**config.mk**
```make
export PLATFORM = asap7
export DESIGN_NAME = async_crossing_reset_ctrl
export DESIGN_NICKNAME = d
export VERILOG_FILES = /design/src/rtl/async_crossing_reset_pkg.sv /design/src/rtl/crossing_reset_timer.sv /design/src/rtl/async_crossing_reset_ctrl.sv
export SDC_FILE = /design/constraint.sdc
export NUM_CORES = 1
export LEC_CHECK = 0
export ABC_AREA = 1
export ABC_CLOCK_PERIOD_IN_PS = 373
export BUFFER_PORTS_ARGS = -buffer_cell BUFx4_ASAP7_75t_R
export CELL_PAD_IN_SITES_DETAIL_PLACEMENT = 0
export CELL_PAD_IN_SITES_GLOBAL_PLACEMENT = 1
export CORE_UTILIZATION = 40
export CORNER = BC
export DETAILED_ROUTE_END_ITERATION = 6
export MAX_ROUTING_LAYER = M5
export PLACE_DENSITY = 0.75
export SETUP_SLACK_MARGIN = 2.0
export SYNTH_ARGS = -nofsm -noshare
export SYNTH_HDL_FRONTEND = slang
export SYNTH_HIERARCHICAL = 1
export SYNTH_MINIMUM_KEEP_SIZE = 0
export SYNTH_SLANG_ARGS = --single-unit
export TNS_END_PERCENT = 10
```
**constraint.sdc**
```tcl
# times in ps, capacitances in fF
create_clock -name clock -period 373 [get_ports clock]
set_input_delay 55.95 -clock clock [delete_from_list [all_inputs] [get_ports clock]]
set_output_delay 55.95 -clock clock [all_outputs]
set_load 0.5 [all_outputs]
```
**src/rtl/async_crossing_reset_pkg.sv**
```systemverilog
// Shared types for the async-crossing reset sequencer: FSM encoding and
// counter width derivation.
package async_crossing_reset_pkg;

  typedef enum logic [2:0] {
    ST_IDLE    = 3'd0,
    ST_DRAIN   = 3'd1,
    ST_ASSERT  = 3'd2,
    ST_HOLD    = 3'd3,
    ST_RELEASE = 3'd4,
    ST_SETTLE  = 3'd5
  } state_e;

  // Wide enough to hold the largest terminal count plus one spare bit.
  function automatic int cnt_width(input int hold_cycles, input int drain_timeout,
                                   input int settle_cycles);
    int max_v;
    max_v = hold_cycles;
    max_v = (drain_timeout > max_v) ? drain_timeout : max_v;
    max_v = (settle_cycles > max_v) ? settle_cycles : max_v;
    return $clog2(max_v) + 1;
  endfunction

endpackage

```
**src/rtl/crossing_reset_timer.sv**
```systemverilog
// Shared phase counter: cleared on every state entry, advanced while enabled,
// and compared against the limit of the current phase.
module crossing_reset_timer #(
  parameter int CNT_W = 9
) (
  input  logic             clock,
  input  logic             reset,
  input  logic             clear,
  input  logic             enable,
  input  logic [CNT_W-1:0] limit,
  output logic             at_limit
);

  logic [CNT_W-1:0] count_q;
  logic [CNT_W-1:0] count_d;

  always_comb begin
    if (clear) begin
      count_d = {CNT_W{1'b0}};
    end else if (enable) begin
      count_d = count_q + {{(CNT_W-1){1'b0}}, 1'b1};
    end else begin
      count_d = count_q;
    end
  end

  always_ff @(posedge clock or posedge reset) begin
    if (reset) begin
      count_q <= {CNT_W{1'b0}};
    end else begin
      count_q <= count_d;
    end
  end

  assign at_limit = (count_q == limit);

endmodule

```
**src/rtl/async_crossing_reset_ctrl.sv**
```systemverilog
// Source-domain sequencer that drains, resets and reopens an async-queue
// crossing, handshaking reset entry and exit with the sink side.
module async_crossing_reset_ctrl
  import async_crossing_reset_pkg::*;
#(
  parameter int HOLD_CYCLES   = 4,
  parameter int DRAIN_TIMEOUT = 256,
  parameter int SETTLE_CYCLES = 3,
  parameter int CNT_W         = cnt_width(HOLD_CYCLES, DRAIN_TIMEOUT, SETTLE_CYCLES)
) (
  input  logic clock,
  input  logic reset,
  input  logic reset_req,
  input  logic queue_empty,
  input  logic sink_reset_ack,
  output logic enq_block,
  output logic source_reset,
  output logic sink_reset_req,
  output logic busy,
  output logic drain_timeout,
  output logic done
);

  state_e           state_q, state_d;
  logic             reset_req_q;
  logic             start;
  logic             enq_block_q, enq_block_d;
  logic             source_reset_q, source_reset_d;
  logic             sink_reset_req_q, sink_reset_req_d;
  logic             busy_q, busy_d;
  logic             drain_timeout_q, drain_timeout_d;
  logic             done_q, done_d;
  logic             ctr_clear, ctr_enable, ctr_at_limit;
  logic [CNT_W-1:0] ctr_limit;

  assign start = reset_req & ~reset_req_q;

  always_ff @(posedge clock or posedge reset) begin
    if (reset) begin
      state_q          <= ST_IDLE;
      reset_req_q      <= 1'b0;
      enq_block_q      <= 1'b0;
      source_reset_q   <= 1'b0;
      sink_reset_req_q <= 1'b0;
      busy_q           <= 1'b0;
      drain_timeout_q  <= 1'b0;
      done_q           <= 1'b0;
    end else begin
      state_q          <= state_d;
      reset_req_q      <= reset_req;
      enq_block_q      <= enq_block_d;
      source_reset_q   <= source_reset_d;
      sink_reset_req_q <= sink_reset_req_d;
      busy_q           <= busy_d;
      drain_timeout_q  <= drain_timeout_d;
      done_q           <= done_d;
    end
  end

  // queue_empty wins over the timeout when both land in the same cycle.
  always_comb begin
    state_d = state_q;
    case (state_q)
      ST_IDLE:    if (start) state_d = ST_DRAIN; else state_d = ST_IDLE;
      ST_DRAIN:   if (queue_empty || ctr_at_limit) state_d = ST_ASSERT; else state_d = ST_DRAIN;
      ST_ASSERT:  if (sink_reset_ack) state_d = ST_HOLD; else state_d = ST_ASSERT;
      ST_HOLD:    if (ctr_at_limit) state_d = ST_RELEASE; else state_d = ST_HOLD;
      ST_RELEASE: if (!sink_reset_ack) state_d = ST_SETTLE; else state_d = ST_RELEASE;
      ST_SETTLE:  if (ctr_at_limit) state_d = ST_IDLE; else state_d = ST_SETTLE;
      default:    state_d = ST_IDLE;
    endcase
  end

  // Outputs are decoded from the next state so the flops line up with it.
  always_comb begin
    enq_block_d      = (state_d != ST_IDLE);
    busy_d           = (state_d != ST_IDLE);
    source_reset_d   = (state_d == ST_ASSERT) || (state_d == ST_HOLD);
    sink_reset_req_d = (state_d == ST_ASSERT) || (state_d == ST_HOLD);
    done_d           = (state_q == ST_SETTLE) && (state_d == ST_IDLE);
    if ((state_q == ST_IDLE) && (state_d == ST_DRAIN)) begin
      drain_timeout_d = 1'b0;
    end else if ((state_q == ST_DRAIN) && !queue_empty && ctr_at_limit) begin
      drain_timeout_d = 1'b1;
    end else begin
      drain_timeout_d = drain_timeout_q;
    end
  end

  always_comb begin
    ctr_clear  = (state_d != state_q);
    ctr_enable = 1'b0;
    ctr_limit  = {CNT_W{1'b0}};
    case (state_q)
      ST_DRAIN: begin
        ctr_enable = 1'b1;
        ctr_limit  = CNT_W'(DRAIN_TIMEOUT - 1);
      end
      ST_HOLD: begin
        ctr_enable = 1'b1;
        ctr_limit  = CNT_W'(HOLD_CYCLES - 1);
      end
      ST_SETTLE: begin
        ctr_enable = 1'b1;
        ctr_limit  = CNT_W'(SETTLE_CYCLES - 1);
      end
      default: begin
        ctr_enable = 1'b0;
        ctr_limit  = {CNT_W{1'b0}};
      end
    endcase
  end

  crossing_reset_timer #(.CNT_W(CNT_W)) u_timer (
    .clock    (clock),
    .reset    (reset),
    .clear    (ctr_clear),
    .enable   (ctr_enable),
    .limit    (ctr_limit),
    .at_limit (ctr_at_limit)
  );

  assign enq_block      = enq_block_q;
  assign source_reset   = source_reset_q;
  assign sink_reset_req = sink_reset_req_q;
  assign busy           = busy_q;
  assign drain_timeout  = drain_timeout_q;
  assign done           = done_q;

endmodule
```
==> flow_metrics.tcl, run 1 <==
set metrics [dict create \
    fin_total_pwr_uw 392.8 \
    final_common_cell "INVx1" \
    setup_viol_count_final 0 \
    nFillCells 257 \
    synth_comb_area_leader "simple AND/OR/NAND/NOR gates" \
    pwr-share-clk_pct 11.1 \
    syn_area_um2 18.79 \
    min_to "reset_req_q$_DFF_PP0_" \
    regArea_um2 6.065 \
    wl_um 284 \
    finalSetupTns_ps 0 \
    drt-m2-wl_um 110 \
    min_path_cells 1 \
    swShare_pct 47.15 \
    grt-ovfl-total 0 \
    crit_path_max_fanout 9 \
    numCtsBuffers 3 \
    slew_viol_final 0 \
    hold_path.class "in -> reg" \
    drt_iter0_markers 6 \
    arrival_ps 376 \
    path_class "reg -> reg" \
    syn2layout_area_growth_pct 19.70 \
    initial_core_util_pct 40.92 \
    drc_errors 0 \
    synthXorXnorAreaFrac_pct 7.680 \
    cap_violations 0 \
    grt.total_usage_pct 6.560 \
    multi_input_comb_area_um2 10.53 \
    hold_viol 0 \
    ctsResizeCount 0 \
    nNetsFinal 173 \
    reg2reg_slack_ps 17 \
    p_int_uw 207.6 \
    die_w_um 8.854 \
    mostFrequentLayoutCells "18 x INVx1, 16 x DFFASRHQNx1, 16 x TIEHIx1" \
    chipHeight_um 8.854 \
    grt_pass1_vias 1133 \
    relSlewSlack_pct 81.87 \
    clock_latency_ps 32 \
    final_layout_size_suffix_gt1_share_pct 37.13 \
    fp-row-count 25 \
    ys_seq_elements 16 \
    dr_total_vias 1133 \
    clkTransAtPathRegs_ps 20 \
    yosys.area_share.adder_pct 0 \
    power.leakage_nw 12.16 \
    m3_length_um 151 \
    htreeDepth 1 \
    cts_hold_buf 0 \
    gp_congestion 0.5319 \
    start_kind "flop" \
    drt-wirelength-per-cell_um 1.309 \
    grt_first_pass_wirelength_um 503 \
    rsz0062_at_grt "no" \
    io_buffers 10 \
    die_area_um2 78.39 \
    peakVddDrop_mv 2.851 \
    antenna_left 0 \
    wl_m4_um 14 \
    finalCritPeriodShare_pct 95.37 \
    grt_max_degree 10 \
    diodes 0 \
    r2r.worst_path.cells 18 \
    core-area_um2 45.93 \
    yosysWarningCount 33 \
    fin_hold_ws_ps 26.27 \
    endpoint_kind "flop" \
    avgViaCountPerCell 5.221 \
    syn_avg_cell_area_um2 0.1392 \
    worst_slew_pin_slew_ps 58.02 \
    timing.fmax_mhz 2811 \
    yosysUniqueCellTypes 31 \
    period_minus_slack_ps 355.7 \
    finClkSkew_ps 2.603 \
    status "complete, no violations" \
    yosys.area_share.simple_pct 33.28 \
    min-delay-start "reset_req" \
    synth_compound_area_share_pct 15.05 \
    boundaryPins 11 \
    switching_power_uw 185.2 \
    pwr-share-seq_pct 17.6 \
    tritoncts "built" \
    rr_startpoint "state_q[1]$_DFF_PP0_" \
    first_pass_iters 3 \
    postSynthCellCount 135 \
    power_density_nw_per_um2 17460 \
    clock-sinks 16 \
    cts_root_buf "BUFx2" \
    cts.path.max_buffers 2 \
    yosysSeqAreaShare_pct 32.27 \
    r2r-end "u_timer/count_q[5]$_DFFE_PP0P_" \
    crit_required_ps 393 \
    dp.final_hpwl_um 239 \
    combPwrFrac_pct 71.3 \
]
==> state kept, by name, summed over array words and instances (netlist names) <==
signal,count
u_timer/count_q,9
state_q,3
busy,1
done,1
drain_timeout,1
reset_req_q,1
==> critical path: stages (launching register included) <==
cell and delay, ps:
DFFASRHQNx1 45, BUFx6f 16, INVx8 7, NOR2x2 11, NAND2x2 10, INVx2 15, XNOR2x2 27, OR3x1 23
NOR3x1 13, BUFx3 20, INVx1 13, AOI22x1 19, AOI21x1 13, OAI21x1 21, INVx5 14, NAND2x2 18
NAND3x2 19, OA21x2 24, NOR2x2 7
==> cells by family after synthesis <==
group / Yosys count
compound gates: 24
buf+inv: 30
simple gates: 53
xor+xnor: 9
flops: 16
other cells: 3
==> power by group through the flow <==
stage | Combinational, mW | Sequential (mW) | Clock (mW)
6_report | 0.280 | 0.0692 | 0.0437
5_1_grt | 0.292 | 0.0699 | 0.0465
4_1_cts | 0.261 | 0.0725 | 0.0442
3_5_place_dp | 0.248 | 0.0793 | 0
3_3_place_gp | 0.245 | 0.0791 | 0
2_1_floorplan | 0.237 | 0.0703 | 0
==> repair_timing <==
| action | CTS | global route |
|---|---|---|
| pin swaps | 0 | 1 |
| endpoints found under the setup margin | 3 | 7 |
| setup buffers | 2 | 4 |
==> Yosys cell counts (all sizes together) <==
library cell,count,area (um2)
NOR2,15,1.720
OA21,4,0.4082
AOI21,6,0.6998
AO21,2,0.1750
BUF,6,0.7727
DFFASRHQN,16,6.065
AOI22,1,0.1458
AOI211,2,0.3499
NAND3,3,0.6124
TIEHI,2,0.08748
OR3,3,0.2624
XNOR2,9,1.443
INV,24,1.298
OAI21,9,1.050
OR2,1,0.08748
AND2,3,0.3208
AND3,6,0.5395
TIELO,1,0.04374
NOR3,6,0.9623
NAND2,16,1.750
==> area by class of cell <==
class                   instances  share of cell area [%]
flip-flops and latches         16                   26.96
repair buffers                 20                   8.944
multi-input cells              86                   46.79
well taps                      50                   6.481
clock buffers                   4                   1.750
tie cells                      17                   3.305
inverters                      24                   5.768
==> worst max-delay path by stage <==
| stage | start | end | slack, ps | depth (start not counted) |
|---|---|---|---|---|
| after detailed placement | state_q[0]$_DFF_PP0_ | u_timer/count_q[5]$_DFFE_PP0P_ | 2 | 16 |
| after floorplan | state_q[1]$_DFF_PP0_ | u_timer/count_q[3]$_DFFE_PP0P_ | 20 | 19 |
| after CTS | state_q[1]$_DFF_PP0_ | u_timer/count_q[5]$_DFFE_PP0P_ | 6 | 17 |
| after global routing | state_q[1]$_DFF_PP0_ | u_timer/count_q[8]$_DFFE_PP0P_ | 4 | 19 |
| after global placement | state_q[0]$_DFF_PP0_ | u_timer/count_q[5]$_DFFE_PP0P_ | 5 | 16 |
| final | state_q[1]$_DFF_PP0_ | u_timer/count_q[5]$_DFFE_PP0P_ | 17 | 18 |
==> routing by layer <==
metal  track usage (%)  vias up  part of all wire, %
M2               10.57      635                   39
M6                   -        0                    0
M4               1.544        8                  4.9
M1                   -      462                    -
M3               10.78       28                   53
M5               1.395        0                  2.5
M7                   -        -                    0
==> through the flow <==
step                      setup slack (ps)  cells  utilization (%)  instance area, um2
final                                17.27    217            48.98               22.50
after detailed placement             2.278    207            46.73               21.46
after global placement               4.825    207            46.73               21.46
after CTS                            5.629    213            48.10               22.09
after global routing                 4.493    217            48.98               22.50
after floorplan                      20.36    149                -               19.41
No activity file was read; power rests on OpenSTA's default activity.
==> run 2, diff against run 1 <==
CORE_UTILIZATION = 49   (was 40)
PLACE_DENSITY = 0.87   (was 0.75)
SYNTH_HIERARCHICAL = default   (was 1)
SYNTH_MINIMUM_KEEP_SIZE = default   (was 0)
==> run 2 against run 1 <==
Net effect:
- cell area is 9.5% lower
- first-iteration DRC count grew to 8.8 times the previous value
- power decreased by 11%
- core utilization rose by 8.2 points
- sequential share of layout area increased by 2.8 points
- global-route usage up 0.21 points
- critical path type unchanged
- wire length down 14%
- synthesized cell count is 16% lower
- clock-buffer cell count did not move
- register-to-register slack better by 110 ps
- synthesized area decreased by 5.0%
==> flow_metrics.tcl, run 2 <==
set metrics [dict create \
    htreeDepth 1 \
    largest_reg_flops 9 \
    rsz0062_at_grt "no" \
    swShare_pct 52.84 \
    yosysWarningCount 1 \
    yosysTopAreaCell "DFFASRHQNx1" \
    grt-ovfl-total 0 \
    core-area_um2 35.60 \
    highest-signal-layer "M5" \
    ctsResizeCount 0 \
    arrival_ps 262 \
    drt-wirelength-per-cell_um 1.343 \
    grt_pass1_vias 956 \
    gp_congestion 0.5280 \
    synthArstFlopShare_pct 100.0 \
    combPwrFrac_pct 65.3 \
    slew_viol_final 0 \
    dp.final_hpwl_um 197.6 \
    drc_errors 0 \
    yosysUniqueCellTypes 31 \
    crit_slowest_cell "DFFASRHQNx1" \
    pwr-share-seq_pct 22.3 \
    mostFrequentLayoutCells "16 x INVx1, 16 x DFFASRHQNx1, 16 x TIEHIx1" \
    endpoint_kind "flop" \
    status "complete, no violations" \
    syn_avg_cell_area_um2 0.1579 \
    min_path_cells 1 \
    setup_viol_count_final 0 \
    crit_path_max_fanout 9 \
    die_area_um2 64.55 \
    m3_length_um 123 \
    die_w_um 8.034 \
    cts_root_buf "BUFx2" \
    rr_startpoint "state_q[2]$_DFF_PP0_" \
    cts_setup_buffers 0 \
    chipHeight_um 8.034 \
    avgViaCountPerCell 5.177 \
    drt_iter0_markers 53 \
    antenna_left 0 \
    switching_power_uw 185.2 \
    finClkSkew_ps 2.139 \
    min-delay-start "reset_req" \
    nNetsFinal 143 \
    min_to "reset_req_q$_DFF_PP0_" \
    grt_max_degree 17 \
    synth_top_cells_by_count "16 x DFFASRHQNx1, 16 x INVx1, 12 x NAND2x1" \
    grt.total_usage_pct 6.766 \
    syn2layout_area_growth_pct 14.05 \
    syn_area_um2 17.85 \
    path_cells "OAI21x1 > XOR2x1 > NOR2x2 > NAND2x2 > NAND2x1 > AO21x1 > BUFx3 > NOR3x2" \
    cp_num_buf_inv 1 \
    boundaryPins 11 \
    dr_total_vias 937 \
    max_stage_delay_ps 66 \
    crit_required_ps 392 \
    place_ws_ps 134.2 \
    period_minus_slack_ps 243.6 \
    peakVddDrop_mv 6.951 \
    wl_um 243 \
    power_density_nw_per_um2 17220 \
    timing.fmax_mhz 4105 \
    synthFlopType "DFFASRHQNx1" \
    r2r-end "u_timer.count_q[4]$_DFFE_PP0P_" \
    synth_top_area_share_pct 33.99 \
    wl_m4_um 15 \
    regMostFlops "u_timer.count_q" \
    hold_viol 0 \
    hold_path.class "in -> reg" \
    diodes 0 \
    drt-m2-wl_um 99 \
    largestRegisters "u_timer.count_q (9), state_q (2)" \
    post_synth_main_area_contributors "DFFASRHQNx1 34%, NOR3x2 15%, NAND3x1 6.3%, NAND2x1 5.9%, XOR2x2 4.5%" \
    cts_hold_buf 0 \
    io_buffers 10 \
    yosysSeqAreaShare_pct 33.99 \
    pwr-share-clk_pct 12.4 \
    final_layout_size_suffix_gt1_share_pct 30.66 \
    tritoncts "built" \
    grt_first_pass_wirelength_um 436 \
    relSlewSlack_pct 69.24 \
    clock_latency_ps 32 \
    p_int_uw 165.3 \
    initial_core_util_pct 50.12 \
    ys_seq_elements 16 \
    start_kind "flop" \
    postSynthCellCount 113 \
    clkTransAtPathRegs_ps 21 \
    reg2reg_slack_ps 129 \
    worst_slew_pin_slew_ps 98.44 \
    fin_ws_ps 129.4 \
    crit_family "flip-flops" \
    cap_violations 0 \
    finalSetupTns_ps 0 \
    finalCritPeriodShare_pct 65.32 \
    fp-row-count 22 \
    first_pass_iters 3 \
    clock-sinks 16 \
    power.leakage_nw 9.406 \
    r2r.worst_path.cells 8 \
    numCtsBuffers 3 \
    path_class "reg -> reg" \
    cts.path.max_buffers 2 \
]
## run 2: cell types whose count changed after synthesis, sizes merged, moves of 4 or more
cell   change
NOR3       +6
XNOR2      -7
OR4        +4
INV        -6
NOR2       -7
OAI21      -7
OA21       -4
XOR2       +6
NAND3      +4
## run 2: cell type report
cell class / instances / area (um2)
Clock buffer: 4 / 0.3937
Fill cell: 182 / 15.25
Inverter: 18 / 0.8456
Multi-Input combinational cell: 72 / 9.958
Sequential cell: 16 / 6.065
Tap cell: 44 / 1.283
Tie cell: 16 / 0.6998
Timing Repair Buffer: 11 / 1.108
## run 2: worst max path at each step
stage                    startpoint  cells after the start                        endpoint
3_3_place_gp   state_q[2]$_DFF_PP0_                      8  u_timer.count_q[0]$_DFFE_PP0P_
3_5_place_dp   state_q[2]$_DFF_PP0_                      8  u_timer.count_q[3]$_DFFE_PP0P_
5_1_grt        state_q[2]$_DFF_PP0_                      8  u_timer.count_q[4]$_DFFE_PP0P_
4_1_cts        state_q[2]$_DFF_PP0_                      8  u_timer.count_q[8]$_DFFE_PP0P_
2_1_floorplan  state_q[0]$_DFF_PP0_                      9  u_timer.count_q[0]$_DFFE_PP0P_
6_report       state_q[2]$_DFF_PP0_                      8  u_timer.count_q[4]$_DFFE_PP0P_
## run 2: power groups by stage
stage | combinational (mW) | sequential, mW | clock (mW)
floorplan | 0.239 | 0.0736 | 0
global placement | 0.230 | 0.0797 | 0
detailed placement | 0.231 | 0.0798 | 0
CTS | 0.231 | 0.0783 | 0.0450
global route | 0.240 | 0.0794 | 0.0458
finish | 0.229 | 0.0781 | 0.0435
## run 2: logic make-up (layout without fill, tap and decap cells)
group | Yosys count | count (layout) | share of synthesized area [%]
flops | 16 | 16 | 33.99
buf+inv | 24 | 33 | 9.967
xor+xnor | 8 | 8 | 7.271
compound gates | 10 | 10 | 5.882
other cells | 1 | 16 | 0.2451
simple gates | 54 | 54 | 42.65
## run 2: layer usage
layer,global-route usage [%],vias to the layer above
M1,-,378
M2,11.62,521
M3,10.80,32
M4,1.636,6
M5,1.124,0
M6,-,0
M7,-,-
## run 2: worst reg2reg max path, stage by stage (launching register included)
cell and delay (ps):
DFFASRHQNx1 66, OAI21x1 35, XOR2x1 25, NOR2x2 14
NAND2x2 18, NAND2x1 9, AO21x1 16, BUFx3 32
NOR3x2 16
## run 2: per-stage QoR
stage / util [%] / power, mW / cells / cell area [um2] / hold WS, ps
2_1_floorplan: - / 0.3122 / 128 / 18.50 / 44.88
3_3_place_gp: 56.06 / 0.3098 / 177 / 19.96 / 47.09
3_5_place_dp: 56.06 / 0.3106 / 177 / 19.96 / 48.62
4_1_cts: 57.17 / 0.3548 / 181 / 20.35 / 25.46
5_1_grt: 57.17 / 0.3650 / 181 / 20.35 / 24.86
6_report: 57.17 / 0.3505 / 181 / 20.35 / 26.13
==> run 3, diff against run 2 <==
ABC_AREA = 0   (was 1)
ABC_CLOCK_PERIOD_IN_PS = 230   (was 373)
CORE_UTILIZATION = 46   (was 49)
PLACE_DENSITY = 0.85   (was 0.87)
clock period = 230 ps   (was 373 ps; I/O delays follow)
==> run 3 against run 2 <==
Net effect:
- cell area down 13%
- non-clock buffer count is 8 higher
- via count increased by 5.3%
- die area fell by 12%
- critical path type unchanged
- largest power group unchanged
==> flow_metrics.tcl, run 3 <==
set metrics [dict create \
    postSynthCellCount 102 \
    final_layout_size_suffix_gt1_share_pct 33.08 \
    largestRegisters "u_timer.count_q (9), state_q (2)" \
    path_class "reg -> reg" \
    synthFlopType "DFFASRHQNx1" \
    clock-sinks 16 \
    clkTransAtPathRegs_ps 20 \
    dp.final_hpwl_um 185.3 \
    ys_seq_elements 16 \
    tritoncts "built" \
    cap_violations 0 \
    post_synth_main_area_contributors "DFFASRHQNx1 43%, OR4x1 5.8%, AND3x1 4.3%, AND4x1 4.3%, INVx1 4.3%" \
    drt_iter0_markers 13 \
    start_kind "flop" \
    first_pass_iters 2 \
    synth_compound_area_share_pct 11.70 \
    yosysUniqueCellTypes 30 \
    syn_area_um2 14.08 \
    crit_required_ps 260 \
    status "complete, no violations" \
    crit_path_max_fanout 3 \
    synth_comb_area_leader "simple AND/OR/NAND/NOR gates" \
    dr_total_vias 987 \
    yosysWarningCount 1 \
    power_density_nw_per_um2 26440 \
    yosysTopAreaCell "DFFASRHQNx1" \
    finClkSkew_ps 2.287 \
    wl_um 224 \
    synth_top_area_share_pct 43.06 \
    die_area_um2 56.75 \
    largest_reg_flops 9 \
    setup_viol_count_final 0 \
    cts_hold_buf 0 \
    syn2layout_area_growth_pct 25.26 \
    yosys.area_share.adder_pct 0 \
    synthArstFlopShare_pct 100.0 \
    core-area_um2 29.45 \
    clock_latency_ps 32 \
    relSlewSlack_pct 69.10 \
    yosysMostFrequentCell "DFFASRHQNx1" \
    cts.path.max_buffers 2 \
    endpoint_kind "flop" \
    finalCritPeriodShare_pct 94.20 \
    synthXorXnorAreaFrac_pct 5.694 \
    place_area_um2 17.25 \
    rsz0062_at_grt "no" \
    yosys.area_share.simple_pct 30.75 \
    grt-ovfl-total 0 \
    power.leakage_nw 9.134 \
    fp-row-count 20 \
    syn_avg_cell_area_um2 0.1381 \
    nNetsFinal 139 \
    final_area_um2 17.64 \
    antenna_left 0 \
    hold_viol 0 \
    avgViaCountPerCell 5.705 \
    gp_congestion 0.5186 \
    arrival_ps 247 \
    die_w_um 7.533 \
    diodes 0 \
    cts_root_buf "BUFx2" \
    grt_max_degree 17 \
    cts_setup_buffers 0 \
    worst_slew_pin_slew_ps 98.89 \
    numCtsBuffers 3 \
    timing.fmax_mhz 4616 \
    grt.total_usage_pct 6.966 \
    boundaryPins 11 \
    htreeDepth 1 \
    io_buffers 10 \
    finalSetupTns_ps 0 \
    drt-wirelength-per-cell_um 1.295 \
    grt_first_pass_wirelength_um 396 \
    chipHeight_um 7.533 \
    slew_viol_final 0 \
    regMostFlops "u_timer.count_q" \
    peakVddDrop_mv 16.96 \
    hold_path.class "in -> reg" \
    synth_top_cells_by_count "16 x DFFASRHQNx1, 14 x INVx1, 8 x OR4x1" \
    yosysSeqAreaShare_pct 43.06 \
    initial_core_util_pct 47.82 \
    grt_pass1_vias 958 \
    mostFrequentLayoutCells "16 x DFFASRHQNx1, 16 x TIEHIx1, 14 x INVx1" \
    ctsResizeCount 0 \
    period_minus_slack_ps 216.7 \
    drc_errors 0 \
]
run 3: cell types whose count changed after synthesis, sizes merged, moves of 4 or more:
cell,previous run,this run
NOR3,12,1
NAND2,14,5
AND4,0,7
OR4,4,9
NAND3,7,1
AND3,3,7
NOR2,8,3
run 3: worst paths after layout:
path	start	end	slack (ps)	cells after the start
worst max-delay path	u_timer.count_q[7]$_DFFE_PP0P_	busy$_DFF_PP0_	13	6
max in group asynchronous	reset	busy$_DFF_PP0_	185	2
min in group asynchronous	reset	drain_timeout$_DFFE_PP0P_	26	2
worst max register to register	u_timer.count_q[7]$_DFFE_PP0P_	busy$_DFF_PP0_	13	6
worst min-delay path	reset_req	reset_req_q$_DFF_PP0_	5	1
worst min register to register	drain_timeout$_DFFE_PP0P_	drain_timeout$_DFFE_PP0P_	39	1
run 3: kinds of logic after synthesis:
group | after synthesis
other cells | 1
flops | 16
simple gates | 44
xor+xnor | 5
buf+inv | 22
compound gates | 14
run 3: layout make-up:
type                    instances  area, um2
fillers                       172      11.81
multi-input cells              63      6.780
flip-flops and latches         16      6.065
repair buffers                 19      1.866
well taps                      40      1.166
tie cells                      16     0.6998
inverters                      15     0.6707
clock buffers                   4     0.3937
run 3: metrics by stage:
step	std cells	utilization (%)	total power, mW	hold WS [ps]	worst slack, ps
floorplan	117	-	0.3489	24.53	4.141
global placement	169	58.56	0.3993	39.12	15.38
detailed placement	169	58.56	0.3995	39.63	15.76
CTS	173	59.90	0.4685	4.854	14.06
global route	173	59.90	0.4847	3.589	9.480
finish	173	59.90	0.4664	5.248	13.34
run 3: power by group:
part,switching [mW],internal [mW]
logic,0.129,0.140
registers,0.0227,0.105
clock network,0.0327,0.0371
total,0.184,0.282
run 3: worst max-delay path, cell delays in order, from the launching register on:
cell	delay, ps
DFFASRHQNx1	51
OR4x1	31
OR5x1	36
OA21x2	18
OR4x1	27
AO22x2	20
OR4x2	31
run 3: routing by layer:
metal	wire, um	track usage [%]	part of all wire (%)	vias up
M7	0	-	0	-
M6	0	-	0	0
M5	8	2.129	3.6	0
M4	19	1.653	8.5	10
M3	112	10.77	50	44
M2	83	11.64	37	539
M1	-	-	-	394
